[src/rtl/id_stage.sv]
// -----------------------------------------------------------------------------
// id_stage -- RiSC-16 instruction decode / operand fetch stage
//
// Holds the 8x16 register file (r0 hard-wired to zero) and a busy scoreboard
// for r1..r7. The stage decodes one instruction per cycle into an ALU operand
// bundle with a one-cycle latency, and it stalls when a source register still
// waits on a writeback.
//
// Ports
//   clk, rst_n            rising-edge clock, asynchronous active-low reset
//   in_valid / in_ready   handshake with fetch
//   in_instr, in_pc       instruction word and its address
//   wb_en/addr/data       register-file writeback port (write-through bypass)
//   out_valid / out_ready handshake with the ALU stage
//   op1, op2, alu_op      ALU operands and operation (000 ADD, 001 NAND)
//   out_dest, out_wen     destination register and its write enable
//   out_mem_rd/mem_wr     LW / SW class flags
//   out_is_beq/is_jalr    BEQ / JALR class flags
//   out_aux               SW store data, BEQ offset, or JALR target
// -----------------------------------------------------------------------------
module id_stage (
    input  logic        clk,
    input  logic        rst_n,
    input  logic        in_valid,
    output logic        in_ready,
    input  logic [15:0] in_instr,
    input  logic [15:0] in_pc,
    input  logic        wb_en,
    input  logic [2:0]  wb_addr,
    input  logic [15:0] wb_data,
    output logic        out_valid,
    input  logic        out_ready,
    output logic [15:0] op1,
    output logic [15:0] op2,
    output logic [2:0]  alu_op,
    output logic [2:0]  out_dest,
    output logic        out_wen,
    output logic        out_mem_rd,
    output logic        out_mem_wr,
    output logic        out_is_beq,
    output logic        out_is_jalr,
    output logic [15:0] out_aux
);

    localparam logic [2:0] OP_ADD  = 3'b000;
    localparam logic [2:0] OP_ADDI = 3'b001;
    localparam logic [2:0] OP_NAND = 3'b010;
    localparam logic [2:0] OP_LUI  = 3'b011;
    localparam logic [2:0] OP_SW   = 3'b100;
    localparam logic [2:0] OP_LW   = 3'b101;
    localparam logic [2:0] OP_BEQ  = 3'b110;
    localparam logic [2:0] OP_JALR = 3'b111;

    localparam logic [2:0] ALU_ADD  = 3'b000;
    localparam logic [2:0] ALU_NAND = 3'b001;

    // Sign-extend a 7-bit immediate to 16 bits.
    function automatic logic [15:0] sext7(input logic [6:0] imm);
        logic signed [6:0]  s;
        logic signed [15:0] w;
        s = imm;
        w = 16'(s);
        return w;
    endfunction

    // Two's-complement negate, modulo 2^16.
    function automatic logic [15:0] neg16(input logic [15:0] v);
        return (~v) + 16'd1;
    endfunction

    // ------------------------------------------------------------------------
    // State
    // ------------------------------------------------------------------------
    logic [15:0] regs_q [0:7];
    logic [15:0] regs_d [0:7];
    logic [7:1]  busy_q, busy_d;

    logic        out_valid_q, out_valid_d;
    logic [15:0] op1_q, op1_d;
    logic [15:0] op2_q, op2_d;
    logic [2:0]  alu_op_q, alu_op_d;
    logic [2:0]  dest_q, dest_d;
    logic        wen_q, wen_d;
    logic        mem_rd_q, mem_rd_d;
    logic        mem_wr_q, mem_wr_d;
    logic        is_beq_q, is_beq_d;
    logic        is_jalr_q, is_jalr_d;
    logic [15:0] aux_q, aux_d;

    // ------------------------------------------------------------------------
    // Decode signals
    // ------------------------------------------------------------------------
    logic [2:0]  opcode, fa, fb, fc;
    logic [15:0] rf_a, rf_b, rf_c;
    logic        wb_wr;
    logic [7:0]  wb_clr_1h, set_1h, busy_eff8;
    logic        use_a, use_b, use_c;
    logic        hazard, transfer;
    logic        wen_class;
    logic [15:0] dec_op1, dec_op2, dec_aux;
    logic [2:0]  dec_alu;
    logic        dec_wen, dec_mem_rd, dec_mem_wr, dec_beq, dec_jalr;

    assign opcode = in_instr[15:13];
    assign fa     = in_instr[12:10];
    assign fb     = in_instr[9:7];
    assign fc     = in_instr[2:0];

    // Writes to r0 are dropped at the port so r0 is never written or cleared.
    assign wb_wr  = wb_en && (wb_addr != 3'd0);

    // Register reads with write-through bypass from the writeback port.
    always_comb begin
        rf_a = 16'h0000;
        rf_b = 16'h0000;
        rf_c = 16'h0000;
        if (fa != 3'd0) rf_a = (wb_wr && wb_addr == fa) ? wb_data : regs_q[fa];
        if (fb != 3'd0) rf_b = (wb_wr && wb_addr == fb) ? wb_data : regs_q[fb];
        if (fc != 3'd0) rf_c = (wb_wr && wb_addr == fc) ? wb_data : regs_q[fc];
    end

    always_comb begin
        dec_op1    = 16'h0000;
        dec_op2    = 16'h0000;
        dec_aux    = 16'h0000;
        dec_alu    = ALU_ADD;
        dec_mem_rd = 1'b0;
        dec_mem_wr = 1'b0;
        dec_beq    = 1'b0;
        dec_jalr   = 1'b0;
        wen_class  = 1'b0;
        use_a      = 1'b0;
        use_b      = 1'b0;
        use_c      = 1'b0;
        case (opcode)
            OP_ADD, OP_NAND: begin
                dec_op1   = rf_b;
                dec_op2   = rf_c;
                dec_alu   = (opcode == OP_NAND) ? ALU_NAND : ALU_ADD;
                wen_class = 1'b1;
                use_b     = 1'b1;
                use_c     = 1'b1;
            end
            OP_ADDI: begin
                dec_op1   = rf_b;
                dec_op2   = sext7(in_instr[6:0]);
                wen_class = 1'b1;
                use_b     = 1'b1;
            end
            OP_LUI: begin
                dec_op2   = {in_instr[9:0], 6'b000000};
                wen_class = 1'b1;
            end
            OP_SW: begin
                dec_op1    = rf_b;
                dec_op2    = sext7(in_instr[6:0]);
                dec_aux    = rf_a;
                dec_mem_wr = 1'b1;
                use_a      = 1'b1;
                use_b      = 1'b1;
            end
            OP_LW: begin
                dec_op1    = rf_b;
                dec_op2    = sext7(in_instr[6:0]);
                dec_mem_rd = 1'b1;
                wen_class  = 1'b1;
                use_b      = 1'b1;
            end
            OP_BEQ: begin
                // op1 + op2 == 0 exactly when R[rA] == R[rB].
                dec_op1 = rf_a;
                dec_op2 = neg16(rf_b);
                dec_aux = sext7(in_instr[6:0]);
                dec_beq = 1'b1;
                use_a   = 1'b1;
                use_b   = 1'b1;
            end
            default: begin // OP_JALR: ALU computes the link value pc+1
                dec_op1   = in_pc;
                dec_op2   = 16'h0001;
                dec_aux   = rf_b;
                dec_jalr  = 1'b1;
                wen_class = 1'b1;
                use_b     = 1'b1;
            end
        endcase
        dec_wen = wen_class && (fa != 3'd0);
    end

    // ------------------------------------------------------------------------
    // Scoreboard and handshake
    // ------------------------------------------------------------------------
    always_comb begin
        wb_clr_1h = 8'h00;
        if (wb_wr) wb_clr_1h[wb_addr] = 1'b1;
    end

    // A writeback landing this cycle already releases its register for the
    // hazard check, matching the bypassed read data.
    assign busy_eff8 = {busy_q & ~wb_clr_1h[7:1], 1'b0};

    assign hazard = (use_a && busy_eff8[fa]) ||
                    (use_b && busy_eff8[fb]) ||
                    (use_c && busy_eff8[fc]);

    assign in_ready = (!out_valid_q || out_ready) && !hazard;
    assign transfer = in_valid && in_ready;

    always_comb begin
        set_1h = 8'h00;
        if (transfer && dec_wen) set_1h[fa] = 1'b1;
    end

    // Set after clear: a same-cycle clear and set leaves the register busy.
    assign busy_d = (busy_q & ~wb_clr_1h[7:1]) | set_1h[7:1];

    always_comb begin
        for (int i = 0; i < 8; i++) regs_d[i] = regs_q[i];
        if (wb_wr) regs_d[wb_addr] = wb_data;
    end

    // ------------------------------------------------------------------------
    // Output bundle register
    // ------------------------------------------------------------------------
    always_comb begin
        out_valid_d = out_valid_q && !out_ready;
        op1_d       = op1_q;
        op2_d       = op2_q;
        alu_op_d    = alu_op_q;
        dest_d      = dest_q;
        wen_d       = wen_q;
        mem_rd_d    = mem_rd_q;
        mem_wr_d    = mem_wr_q;
        is_beq_d    = is_beq_q;
        is_jalr_d   = is_jalr_q;
        aux_d       = aux_q;
        if (transfer) begin
            out_valid_d = 1'b1;
            op1_d       = dec_op1;
            op2_d       = dec_op2;
            alu_op_d    = dec_alu;
            dest_d      = fa;
            wen_d       = dec_wen;
            mem_rd_d    = dec_mem_rd;
            mem_wr_d    = dec_mem_wr;
            is_beq_d    = dec_beq;
            is_jalr_d   = dec_jalr;
            aux_d       = dec_aux;
        end
    end

    always_ff @(posedge clk or negedge rst_n) begin
        if (!rst_n) begin
            for (int i = 0; i < 8; i++) regs_q[i] <= 16'h0000;
            busy_q      <= '0;
            out_valid_q <= 1'b0;
            op1_q       <= 16'h0000;
            op2_q       <= 16'h0000;
            alu_op_q    <= 3'b000;
            dest_q      <= 3'b000;
            wen_q       <= 1'b0;
            mem_rd_q    <= 1'b0;
            mem_wr_q    <= 1'b0;
            is_beq_q    <= 1'b0;
            is_jalr_q   <= 1'b0;
            aux_q       <= 16'h0000;
        end else begin
            for (int i = 0; i < 8; i++) regs_q[i] <= regs_d[i];
            busy_q      <= busy_d;
            out_valid_q <= out_valid_d;
            op1_q       <= op1_d;
            op2_q       <= op2_d;
            alu_op_q    <= alu_op_d;
            dest_q      <= dest_d;
            wen_q       <= wen_d;
            mem_rd_q    <= mem_rd_d;
            mem_wr_q    <= mem_wr_d;
            is_beq_q    <= is_beq_d;
            is_jalr_q   <= is_jalr_d;
            aux_q       <= aux_d;
        end
    end

    assign out_valid   = out_valid_q;
    assign op1         = op1_q;
    assign op2         = op2_q;
    assign alu_op      = alu_op_q;
    assign out_dest    = dest_q;
    assign out_wen     = wen_q;
    assign out_mem_rd  = mem_rd_q;
    assign out_mem_wr  = mem_wr_q;
    assign out_is_beq  = is_beq_q;
    assign out_is_jalr = is_jalr_q;
    assign out_aux     = aux_q;

endmodule

[config.mk]
export PLATFORM = asap7
export DESIGN_NAME = id_stage
export DESIGN_NICKNAME = d
export VERILOG_FILES = /design/src/rtl/id_stage.sv
export SDC_FILE = /design/constraint.sdc
export NUM_CORES = 1
export LEC_CHECK = 0
export ABC_AREA = 1
export BUFFER_PORTS_ARGS = -buffer_cell BUFx2_ASAP7_75t_R
export CELL_PAD_IN_SITES_DETAIL_PLACEMENT = 1
export CELL_PAD_IN_SITES_GLOBAL_PLACEMENT = 1
export CORE_UTILIZATION = 49
export CORNER = TC
export DETAILED_ROUTE_END_ITERATION = 8
export GPL_ROUTABILITY_DRIVEN = 0
export PLACE_DENSITY = 0.92
export SLEW_MARGIN = 20
export SYNTH_ARGS = -nofsm -noshare
export SYNTH_HDL_FRONTEND = slang
export SYNTH_SLANG_ARGS = --single-unit
[constraint.sdc]
# times in ps, capacitances in fF
create_clock -name clk -period 470 [get_ports clk]
set_clock_uncertainty 10 [all_clocks]
set_input_delay 47 -clock clk [delete_from_list [all_inputs] [get_ports clk]]
set_output_delay 47 -clock clk [all_outputs]
set_load 3 [all_outputs]
Word level (Yosys, flattened, before mapping). Cells that the tools add are included.

Bits in registers: 195. Bits in latches: 0. RAM bits: 0. Memory bits (read-only): 0. Input bits: 56. Output and inout port bits: 61. Memories kept: 0.

Add/subtract/negate cells: 1. Multipliers: 0. Div/mod/pow operators: 0. Order comparisons: 11. Equality and inequality tests: 9. Shift operators: 0. Multiplexer cells: 44. Bitwise operators: 8. Reduce and logical (&&, ||, !) cells: 32.

Operators by type and width (number): $mux W16 (13); $bmux W16 S3 (3); $bwmux W128 (1); $pmux W16 S3 (2); $pmux W16 S4 (1); $demux W16 S3 (1); $add A16 B1 Y16 const B (1); $ge A4 B4 Y1 const B (4); $lt A3 B4 Y1 const B (4); $mux W1 (16); $mux W8 (2); $not A16 Y16 (1); $not A3 Y4 (4); $logic_and A1 B1 Y1 (15); $reduce_bool A3 Y1 (4); $reduce_or A5 Y1 (2); $bmux W1 S3 (3); $eq A3 B3 Y1 (3); $eq A3 B3 Y1 const B (3); $and A7 B7 Y7 (1); $not A7 Y7 (1); $or A7 B7 Y7 (1); $reduce_or A7 Y1 (1); $demux W1 S3 (2); 9 further kinds (16).

Logic depth before layout (Yosys ltp). Gate-level depths: netlist of run 1.

Word-level depth: 18. Mapped depth: 16. Gate-level depth less buffers: 13.

Least setup slack after synthesis of run 1. No wires, ideal clock.

Path kind: input port to flip-flop. Start point: in in_instr[12]. End point: reg op1_q[10] (netlist: op1[10]). Arrival: 343.9 ps. Required time: 433.1 ps. Setup slack: 89.2 ps. Stages: 14. Buffers on the path: 4. Path through: BUFx2 > INVx1 > NOR2x1 > BUFx2 > NAND2x1 > OAI22x1 > NOR2x1 > AOI21x1 > AOI21x1 > NAND3x2 > BUFx6f > BUFx6f > AO21x1 > OAI21x1.

Word-level cells in the longest chain between the ends: 8. Elaborated cells on any way between the ends: 18.

Ends and longest elaborated chain: from (decl) (line 26) `input logic [15:0] in_instr,`; branches (longest 8 deep; another with $bmux W16 S3); to (signal assigned) (line 271) `op1_q <= op1_d;`; to (decl) (line 79) `logic [15:0] op1_q, op1_d;`.

Several ways; the timed one is not identified. The select of a mux whose other input is x is not followed. A chain may end at the register's enable or synchronous reset.

Worst setup path after layout of run 1.
Start point: reg busy_q[7] in the netlist's numbering. End point: out in_ready.

Word-level cells in the longest chain between the ends: 8. Elaborated cells on any way between the ends: 14.

Ends and longest elaborated chain: from (decl) (line 76) `logic [7:1] busy_q, busy_d;`; from (signal assigned) (line 269) `busy_q <= busy_d;`; $and A7 B7 Y7 (*) (line 200) `assign busy_eff8 = {busy_q & ~wb_clr_1h[7:1], 1'b0};`; $bmux W1 S3, on equally long branches (line 202, 203); $mux W1, on equally long branches (line 202, 203); $logic_and A1 B1 Y1, on equally long branches (line 202, 203); $logic_or A1 B1 Y1 (line 202) `assign hazard = (use_a && busy_eff8[fa]) ||`; $logic_or A1 B1 Y1 (*) (line 203) `(use_b && busy_eff8[fb]) ||`; $logic_not A1 Y1 (*) (line 206) `assign in_ready = (!out_valid_q || out_ready) && !hazard;`; $logic_and A1 B1 Y1 (*) (line 206); to (decl) (line 25) `output logic in_ready,`.

Every way passes the cells marked *; elsewhere a longest branch is shown, timed or not. The select of a mux whose other input is x is not followed.

==> qor.yml, run 1 <==
outcome: "finished, final reports clean"
synth_compound_area_frac: 0.3409
drt_wl_total_microns: 6959
drv_slew: 0
ys_warn_count: 1
clock_path_buffers: 2
drive_gt1_frac: 0.2374
die_h_microns: 22.23
final_util: 0.5665
worstSetupEndpointType: "output pin"
wl_m3_microns: 3447
nNetsFinal: 2023
rows: 74
critical_path_class: "reg -> out"
place_ws_ps: 20.53
fin_cells: 2128
synth_flop_cell: "DFFASRHQNx1"
worst_slew_pin_slew_ps: 193.6
wl_m2_microns: 2034
max-slew-margin-rel: 0.3949
place_inst: 2023
synth_cell_types: 41
io_pins: 117
cts_sinks: 177
start_kind: "flip-flop"
setup_tns_ps: 0
syn_area_per_cell_sq_um: 0.1225
grt_pass1_wl_microns: 10100
post-route-cell-area_sq_um: 228.6
synth_cells: 1637
io_buffer_count: 114
maxCapViolations: 0
layout_commonest_cell: "AO21x1"
hold_viol_final: 0
synth_comb_area_leader: "compound AO/OA/AOI/OAI gates"
cts_buffers: 17
drcViolationCount: 0
syn-cell-area_sq_um: 200.5
grt.overflow.total: 0
grt_max_degree: 69
fin_crit_ps: 423.9
synth-simple-area-share: 0.2214
power.density_nw_per_um2: 7354
drt_iter0_drc: 392
min_path_type: "in -> reg"
clock.fmax_mhz: 2359
ys_seq_elements: 177
coreArea_sq_um: 403.5
final_cell_mix: "AO21x1, NOR2x1, INVx1, BUFx2"
ctsHtreeMaxLevel: 4
clk_latency_ps: 93
cts_tree: "done"
worst_slack_ps: 46.13
finalSetupViolations: 0
synthAdderAreaFrac: 0
p_leak_nw: 158.1
areaGrowthSynthToFinish_pct: 14.02
synth_async_sr_flop_share: 1.000
vias: 17850
ir_drop_mv: 2.660
report.power.total_mw: 1.681
grt_pass1_vias: 16190
clk_pin_slew_ps: 19
arrival_ps: 367
die_area_sq_um: 494.0
ant_nets: 0
critical_path_peak_fanout: 4
worstPathRequired_ps: 413
start_util: 0.4969
fin_crit_sh: 0.9019
grt_usage: 0.1710
drt-pass1-iter-count: 5
placed_area_sq_um: 217.6
synth_xor_area_frac: 0.01127
cts_root_buf: "BUFx4"
antenna_cells: 0
hold_ws_ps: 6.333
yosysSeqAreaShare: 0.3347
wl_m4_microns: 1176
routedWlPerCell_microns: 3.270
hpwl_microns: 4555
rsz0062_at_grt: "false"
avgViaCountPerCell: 8.387
die_x_microns: 22.23
sequential cells by signal, summed over array words and instances (netlist names):
name	cells
out_valid	1
busy_q	7
out_is_beq	1
regs_q	112
out_mem_wr	1
op2	16
alu_op	1
op1	16
out_is_jalr	1
out_dest	3
out_aux	16
out_mem_rd	1
out_wen	1
metal layers:
| metal | up-vias | global-route usage | share of wire |
|---|---|---|---|
| M1 | 5899 | - | - |
| M2 | 9783 | 0.3665 | 0.29 |
| M3 | 1915 | 0.3567 | 0.50 |
| M4 | 246 | 0.06160 | 0.17 |
| M5 | 4 | 0.05103 | 0.043 |
| M6 | 0 | 0 | 0.00014 |
| M7 | - | 0 | 0 |
path summary, 6_finish.rpt:
path                                        start                     end  slack (ps)  cells past startpoint
max reg2reg                regs_q[48]$_DFFE_PN0P_     op2[12]$_DFFE_PN0P_          73                     12
min in group asynchronous                   rst_n  regs_q[37]$_DFFE_PN0P_          15                      5
max                           busy_q[7]$_DFF_PN0_                in_ready          46                      9
min                                    wb_data[1]  regs_q[17]$_DFFE_PN0P_           6                      3
max in group asynchronous                   rst_n  regs_q[44]$_DFFE_PN0P_         369                      5
min reg2reg                    op1[8]$_DFFE_PN0P_      op1[8]$_DFFE_PN0P_          47                      1
area by class of cell:
cell class | instances | area [sq um]
tie | 179 | 7.829
tap | 148 | 4.316
timing repair buffer | 243 | 19.55
sequential | 177 | 67.10
fill | 3015 | 174.9
inverter | 210 | 9.273
clock inverter | 12 | 1.823
multi-input combinational | 1139 | 115.0
clock buffer | 20 | 3.718
report_power, final:
group | internal [mW] | switching, mW | total (mW)
Sequential | 0.508 | 0.103 | 0.611
Combinational | 0.285 | 0.414 | 0.700
Clock | 0.177 | 0.193 | 0.370
Total | 0.971 | 0.710 | 1.68
cell families (layout without fill, tap and decap cells):
family | count (synthesis) | after routing
flip-flops | 177 | 177
AND/OR/NAND/NOR | 472 | 472
other | 2 | 179
AO/OA/AOI/OAI | 653 | 653
XOR/XNOR | 14 | 14
buffers and inverters | 319 | 485
cells in the mapped netlist, types with 6 or more instances:
library cell	instances	area share
OAI22x1	9	0.0065
NAND2x1	103	0.045
AO221x1	6	0.0044
NOR2x2	10	0.0073
NOR2x1	220	0.096
AOI21x1	86	0.050
BUFx2	85	0.031
NAND3x1	14	0.011
AO22x1	12	0.0079
BUFx3	10	0.0044
OA211x2	13	0.0076
OAI21x1	119	0.069
INVx1	206	0.045
AOI22x1	20	0.015
BUFx6f	7	0.0051
AND2x2	65	0.028
AO32x1	9	0.0052
NAND2x2	11	0.0080
DFFASRHQNx1	177	0.33
XOR2x2	12	0.0096
OR3x1	23	0.010
AND3x1	13	0.0057
OA21x2	70	0.036
AO21x1	297	0.13
critical path: stages, from the launching register on:
cell and delay, ps:
DFFASRHQNx1 64, AOI21x1 31, INVx1 24, NOR2x1 16
AOI211x1 15, AOI21x1 25, AOI21x1 24, NAND2x1 16
INVx1 23, BUFx2 33
repair_timing:
| action | in CTS | in global routing |
|---|---|---|
| hold buffers | 71 | 2 |
| setup buffers | 0 | 0 |
| hold endpoints to repair | 149 | 5 |
Note: power is estimated with default switching activity, not from simulation.
==> run 2: changes to the inputs <==
--- a/config.mk
+++ b/config.mk
@@ -9,11 +9,11 @@
 export BUFFER_PORTS_ARGS = -buffer_cell BUFx2_ASAP7_75t_R
 export CELL_PAD_IN_SITES_DETAIL_PLACEMENT = 1
 export CELL_PAD_IN_SITES_GLOBAL_PLACEMENT = 1
-export CORE_UTILIZATION = 49
+export CORE_UTILIZATION = 52
 export CORNER = TC
 export DETAILED_ROUTE_END_ITERATION = 8
 export GPL_ROUTABILITY_DRIVEN = 0
-export PLACE_DENSITY = 0.92
+export PLACE_DENSITY = 0.95
 export SLEW_MARGIN = 20
 export SYNTH_ARGS = -nofsm -noshare
 export SYNTH_HDL_FRONTEND = slang
==> constraint.sdc (replaced) <==
# times in ps, capacitances in fF
create_clock -name clk -period 527 [get_ports clk]
set_clock_uncertainty 10 [all_clocks]
set_input_delay 52.7 -clock clk [delete_from_list [all_inputs] [get_ports clk]]
set_output_delay 52.7 -clock clk [all_outputs]
set_load 3 [all_outputs]
==> qor.yml, run 2 (synthesis results as in run 1) <==
ant_nets: 0  # unchanged
clock.fmax_mhz: 2363
grt_usage: 0.1770  # +0.005967
grt_pass1_vias: 16260  # +0.39%
critical_path_peak_fanout: 4  # unchanged
drt-pass1-iter-count: 4  # -1
hold_start: "wb_data[2]"
layout_commonest_cell: "AO21x1"
fill_cells: 2913  # -3.4%
clk_latency_ps: 92  # about the same
io_pins: 117  # unchanged
clock_path_buffers: 2  # unchanged
power_switching_mw: 0.6321  # -11%
die_h_microns: 21.64  # -2.7%
drv_slew: 0  # unchanged
fin_crit_ps: 423.2
drt_iter0_drc: 413  # +5.4%
die_x_microns: 21.64  # -2.7%
hold_ws_ps: 3.019  # -3.314 ps
io_buffer_count: 114  # unchanged
nNetsFinal: 1987  # -1.8%
vias: 17660  # -1.1%
fin_crit_sh: 0.8031
p_int_mw: 0.8653  # -11%
p_leak_nw: 153.1  # -3.1%
power.density_nw_per_um2: 6654  # -9.5%
coreArea_sq_um: 381.1  # -5.6%
wl_m2_microns: 1861  # -8.5%
arrival_ps: 361  # -6 ps
regArea_sq_um: 67.10  # unchanged
p_sw_frac: 0.4221  # -0.0005472
grt_pass1_wl_microns: 9925  # -1.7%
drt_wl_total_microns: 6851  # -1.6%
start_util: 0.5261  # +0.02928
routedWlPerCell_microns: 3.281  # +0.33%
ir_drop_mv: 2.190  # -18%
outcome: "finished, final reports clean"
rows: 72  # -2.7%
start_kind: "flip-flop"
crit_start: "busy_q[5]$_DFF_PN0_"
worst_slew_pin_slew_ps: 214.5  # +20.88 ps
drcViolationCount: 0  # unchanged
rsz0062_at_grt: "false"
wl_m3_microns: 3457  # +0.29%
min_path_type: "in -> reg"
top_register: "regs_q"
comb_power_share: 0.412  # -0.004
cts_resized: 0
ctsHtreeMaxLevel: 4  # unchanged
drive_gt1_frac: 0.2233  # -0.01412
cts_tree: "done"
multi_input_area_sq_um: 115.0  # unchanged
cts_root_buf: "BUFx4"
largest_reg_flops: 112  # unchanged
pwr-share-seq: 0.363  # about the same
hpwl_microns: 4656  # +2.2%
die_area_sq_um: 468.1  # -5.3%
pwr-share-clk: 0.225  # +0.005
wl_m4_microns: 1179  # +0.26%
cts_sinks: 177  # unchanged
critical_path_class: "reg -> out"
avgViaCountPerCell: 8.457  # +0.84%
grt_max_degree: 69  # unchanged
setup_tns_ps: 0  # unchanged
clk_pin_slew_ps: 21  # about the same
finalSetupViolations: 0  # unchanged
hold_viol_final: 0  # unchanged
maxCapViolations: 0  # unchanged
worstPathRequired_ps: 464  # +51 ps
cts_buffers: 17  # unchanged
post-cts-setup-buffers: 0  # unchanged
rr_startpoint: "regs_q[80]$_DFFE_PN0P_"
final_cell_mix: "AO21x1, NOR2x1, INVx1, DFFASRHQNx1, TIEHIx1"
worstSetupEndpointType: "output pin"
grt.overflow.total: 0  # unchanged
antenna_cells: 0  # unchanged
max-slew-margin-rel: 0.3296  # -0.06524
areaGrowthSynthToFinish_pct: 12.25
## run 2: cell types whose count changed in the layout (fill, tap and decap cells not counted), sizes merged
cell	change
BUF	-35
INV	-1
## run 2: final timing paths
path | end | slack (ps) | depth (start not counted)
max | in_ready | 104 | 9
max in group asynchronous | regs_q[64]$_DFFE_PN0P_ | 358 | 5
min | regs_q[18]$_DFFE_PN0P_ | 3 | 3
min in group asynchronous | op1[8]$_DFFE_PN0P_ | 9 | 4
min reg2reg | out_aux[1]$_DFFE_PN0P_ | 47 | 1
max reg2reg | op2[12]$_DFFE_PN0P_ | 113 | 12
## run 2: power by group through the flow
stage / Combinational [mW] / Sequential (mW) / Clock, mW
detailed placement: 0.591 / 0.547 / 0
finish: 0.617 / 0.544 / 0.336
global placement: 0.576 / 0.544 / 0
floorplan: 0.471 / 0.527 / 0
CTS: 0.604 / 0.541 / 0.335
global route: 0.636 / 0.548 / 0.348
## run 2: stage by stage
stage | cell area (sq um) | cells | util | total power, mW | worst slack, ps
2_1_floorplan | 208.2 | 1814 | - | 0.9986 | 140.5
3_3_place_gp | 215.7 | 2006 | 0.5662 | 1.120 | 64.27
3_5_place_dp | 215.7 | 2006 | 0.5662 | 1.138 | 53.16
4_1_cts | 225.0 | 2087 | 0.5904 | 1.480 | 112.4
5_1_grt | 225.1 | 2088 | 0.5906 | 1.532 | 95.85
6_report | 225.1 | 2088 | 0.5906 | 1.498 | 103.8
## run 2: final cells by class
type / instances / share of cell area
multi-input cells: 1139 / 0.5109
clock buffers: 21 / 0.01730
inverters: 210 / 0.04120
flip-flops and latches: 177 / 0.2981
repair buffers: 207 / 0.07107
well taps: 144 / 0.01866
tie cells: 179 / 0.03479
clock inverters: 11 / 0.007904
## run 2: per-layer routing
| metal | share of wire | vias to the layer above | GRT usage |
|---|---|---|---|
| M1 | - | 5828 | - |
| M2 | 0.27 | 9528 | 0.3581 |
| M3 | 0.50 | 1956 | 0.3770 |
| M4 | 0.17 | 330 | 0.07001 |
| M5 | 0.048 | 17 | 0.05917 |
| M6 | 0.0034 | 0 | 0 |
| M7 | 0 | - | 0 |
## run 2: worst max-delay path: stages, from the launching register on
cell and delay [ps]:
DFFASRHQNx1 63, AOI21x1 26, INVx1 24, OAI22x1 21
NOR2x1 21, AOI21x1 16, AOI21x1 21, NAND2x1 18
INVx1 23, BUFx2 33
## run 2: what timing repair did
action / in CTS / in global routing
hold buffers: 49 / 1
setup endpoints to repair: 0 / 0
endpoints found under the hold margin: 154 / 1
==> run 3: changes to the inputs <==
--- a/config.mk
+++ b/config.mk
@@ -9,11 +9,11 @@
 export BUFFER_PORTS_ARGS = -buffer_cell BUFx2_ASAP7_75t_R
 export CELL_PAD_IN_SITES_DETAIL_PLACEMENT = 1
 export CELL_PAD_IN_SITES_GLOBAL_PLACEMENT = 1
-export CORE_UTILIZATION = 52
+export CORE_UTILIZATION = 49
 export CORNER = TC
 export DETAILED_ROUTE_END_ITERATION = 8
 export GPL_ROUTABILITY_DRIVEN = 0
-export PLACE_DENSITY = 0.95
+export PLACE_DENSITY = 0.92
 export SLEW_MARGIN = 20
 export SYNTH_ARGS = -nofsm -noshare
 export SYNTH_HDL_FRONTEND = slang
==> constraint.sdc (replaced) <==
# times in ps, capacitances in fF
create_clock -name clk -period 440 [get_ports clk]
set_clock_uncertainty 10 [all_clocks]
set_input_delay 44 -clock clk [delete_from_list [all_inputs] [get_ports clk]]
set_output_delay 44 -clock clk [all_outputs]
set_load 3 [all_outputs]
==> qor.yml, run 3 (synthesis results as in run 1) <==
fin_crit_sh: 0.9415
io_buffer_count: 114  # unchanged
crit_chain: "INVx1, NAND2x1, INVx1, AO21x1, AO21x1, AOI21x1, NAND2x1, INVx1, BUFx2"
avgViaCountPerCell: 8.248  # -2.5%
drt_wl_total_microns: 6923  # +1.1%
critical_path_class: "reg -> out"
io_pins: 117  # unchanged
fin_cells: 2149  # +2.9%
rsz0062_at_grt: "false"
slowest_delay_ps: 56  # -6 ps
post-route-cell-area_sq_um: 229.4  # +1.9%
min_to: "out_aux[5]$_DFFE_PN0P_"
fill_cells: 3005  # +3.2%
p_leak_nw: 160.1  # +4.6%
hold_start: "in_instr[5]"
worst_slew_pin_slew_ps: 197.6  # -16.90 ps
drive_gt1_frac: 0.2454  # +0.02213
max-slew-margin-rel: 0.3825  # +0.05281
fin_crit_ps: 414.2
clock_path_buffers: 2  # unchanged
path_delay_family: "buffers and inverters"
die_h_microns: 22.23  # +2.7%
nNetsFinal: 2048  # +3.1%
rr_startpoint: "regs_q[17]$_DFFE_PN0P_"
clk_pin_slew_ps: 18  # -3 ps
clk_latency_ps: 91  # about the same
ant_nets: 0  # unchanged
cp_num_buf_inv: 4  # +1
rows: 74  # +2.8%
final_cell_mix: "AO21x1, NOR2x1, INVx1, BUFx2"
place_inst: 2049  # +2.1%
drt_iter0_drc: 459  # +11%
areaGrowthSynthToFinish_pct: 14.41
r2r_slack_ps: 54  # -59 ps
cts_tree: "done"
cts_buffers: 17  # unchanged
die_area_sq_um: 494.0  # +5.5%
outcome: "finished, final reports clean"
r2r_cells: 12  # unchanged
min_path_cells: 4  # +1
start_util: 0.4969  # -0.02928
coreArea_sq_um: 403.5  # +5.9%
ctsHtreeMaxLevel: 4  # unchanged
arrival_ps: 360  # about the same
cts_sinks: 177  # unchanged
finalSetupViolations: 0  # unchanged
cts_root_buf: "BUFx4"
min_path_type: "in -> reg"
grt_usage: 0.1695  # -0.007470
antenna_cells: 0  # unchanged
ir_drop_mv: 2.675  # +22%
cpMostUsedCell: "INVx1"
worstPathRequired_ps: 386  # -78 ps
report.power.total_mw: 1.774  # +18%
grt.overflow.total: 0  # unchanged
slowest_stage: "DFFASRHQNx1"
power.density_nw_per_um2: 7735  # +16%
largest_reg_flops: 112  # unchanged
crit_cells: 9  # unchanged
die_x_microns: 22.23  # +2.7%
r2r-end: "op2[12]$_DFFE_PN0P_"
drv_slew: 0  # unchanged
grt_pass1_vias: 16090  # -1.0%
top_register: "regs_q"
clock.fmax_mhz: 2414
placed_area_sq_um: 219.7  # +1.9%
cts_resized: 0  # unchanged
maxCapViolations: 0  # unchanged
grt_pass1_wl_microns: 9984  # +0.59%
drcViolationCount: 0  # unchanged
hold_viol_final: 0  # unchanged
start_kind: "flip-flop"
routedWlPerCell_microns: 3.221  # -1.8%
grt_max_degree: 46  # -33%
drt-pass1-iter-count: 4  # unchanged
regArea_sq_um: 67.10  # unchanged
layout_commonest_cell: "AO21x1"
multi_input_area_sq_um: 115.0  # unchanged
vias: 17720  # +0.37%
critical_path_peak_fanout: 4  # unchanged
hpwl_microns: 4766  # +2.4%
worstSetupEndpointType: "output pin"
[run 3: cell types whose count changed in the layout (fill, tap and decap cells not counted), sizes merged]
cell     previous run  this run
CKINVDC             3         0
INV               218       219
BUF               228       287
[run 3: what timing repair did]
action	CTS	global route
endpoints found under the hold margin	163	1
setup buffers	0	0
hold buffers	71	1
[run 3: worst register-to-register path, stage delays in order (launching register included)]
cell and delay, ps:
DFFASRHQNx1 80, NOR2x1 22, OAI21x1 14, AOI21x1 18, NOR2x1 22, OAI21x1 24, NOR2x2 25, NAND2x2 27
NOR2x1 33, NAND2x1 34, AND2x2 29, NAND2x1 10, AOI21x1 15
[run 3: how the worst max path moves through the flow]
| stage | startpoint | end | slack [ps] |
|---|---|---|---|
| floorplan | in_instr[12] | op1[10]$_DFFE_PN0P_ | 62 |
| global placement | in_instr[7] | op2[12]$_DFFE_PN0P_ | 6 |
| detailed placement | in_instr[7] | op2[12]$_DFFE_PN0P_ | -2 |
| CTS | busy_q[1]$_DFF_PN0_ | in_ready | 34 |
| global route | busy_q[1]$_DFF_PN0_ | in_ready | 14 |
| finish | busy_q[1]$_DFF_PN0_ | in_ready | 26 |
[run 3: stage by stage]
| stage | TNS (ps) | worst slack [ps] | utilization | hold slack [ps] |
|---|---|---|---|---|
| 2_1_floorplan | 0 | 62.20 | - | 12.84 |
| 3_3_place_gp | 0 | 6.355 | 0.5446 | 46.62 |
| 3_5_place_dp | -2.221 | -2.221 | 0.5446 | 47.11 |
| 4_1_cts | 0 | 33.99 | 0.5683 | 0.4908 |
| 5_1_grt | 0 | 14.41 | 0.5684 | 1.590 |
| 6_report | 0 | 25.76 | 0.5684 | 3.551 |
[run 3: routing by layer]
metal	share of wire	vias up	routed length (microns)	GRT usage
M3	0.50	1937	3467	0.3598
M4	0.17	247	1206	0.06351
M6	0.00029	0	2	0
M1	-	5946	-	-
M2	0.28	9590	1971	0.3553
M7	0	-	0	0
M5	0.040	4	275	0.04830
[run 3: layout make-up]
type | count | share of cell area
Multi-Input combinational cell | 1139 | 0.5013
Sequential cell | 177 | 0.2925
Timing Repair Buffer | 268 | 0.09363
Inverter | 210 | 0.04043
Tie cell | 179 | 0.03413
Tap cell | 148 | 0.01882
Clock buffer | 19 | 0.01576
Clock inverter | 9 | 0.003369
[run 3: report_power, final]
group          total (mW)  switching, mW  internal [mW]
logic               0.754          0.443          0.311
registers           0.652          0.108          0.543
clock network       0.369          0.190          0.179
total                1.77          0.741           1.03
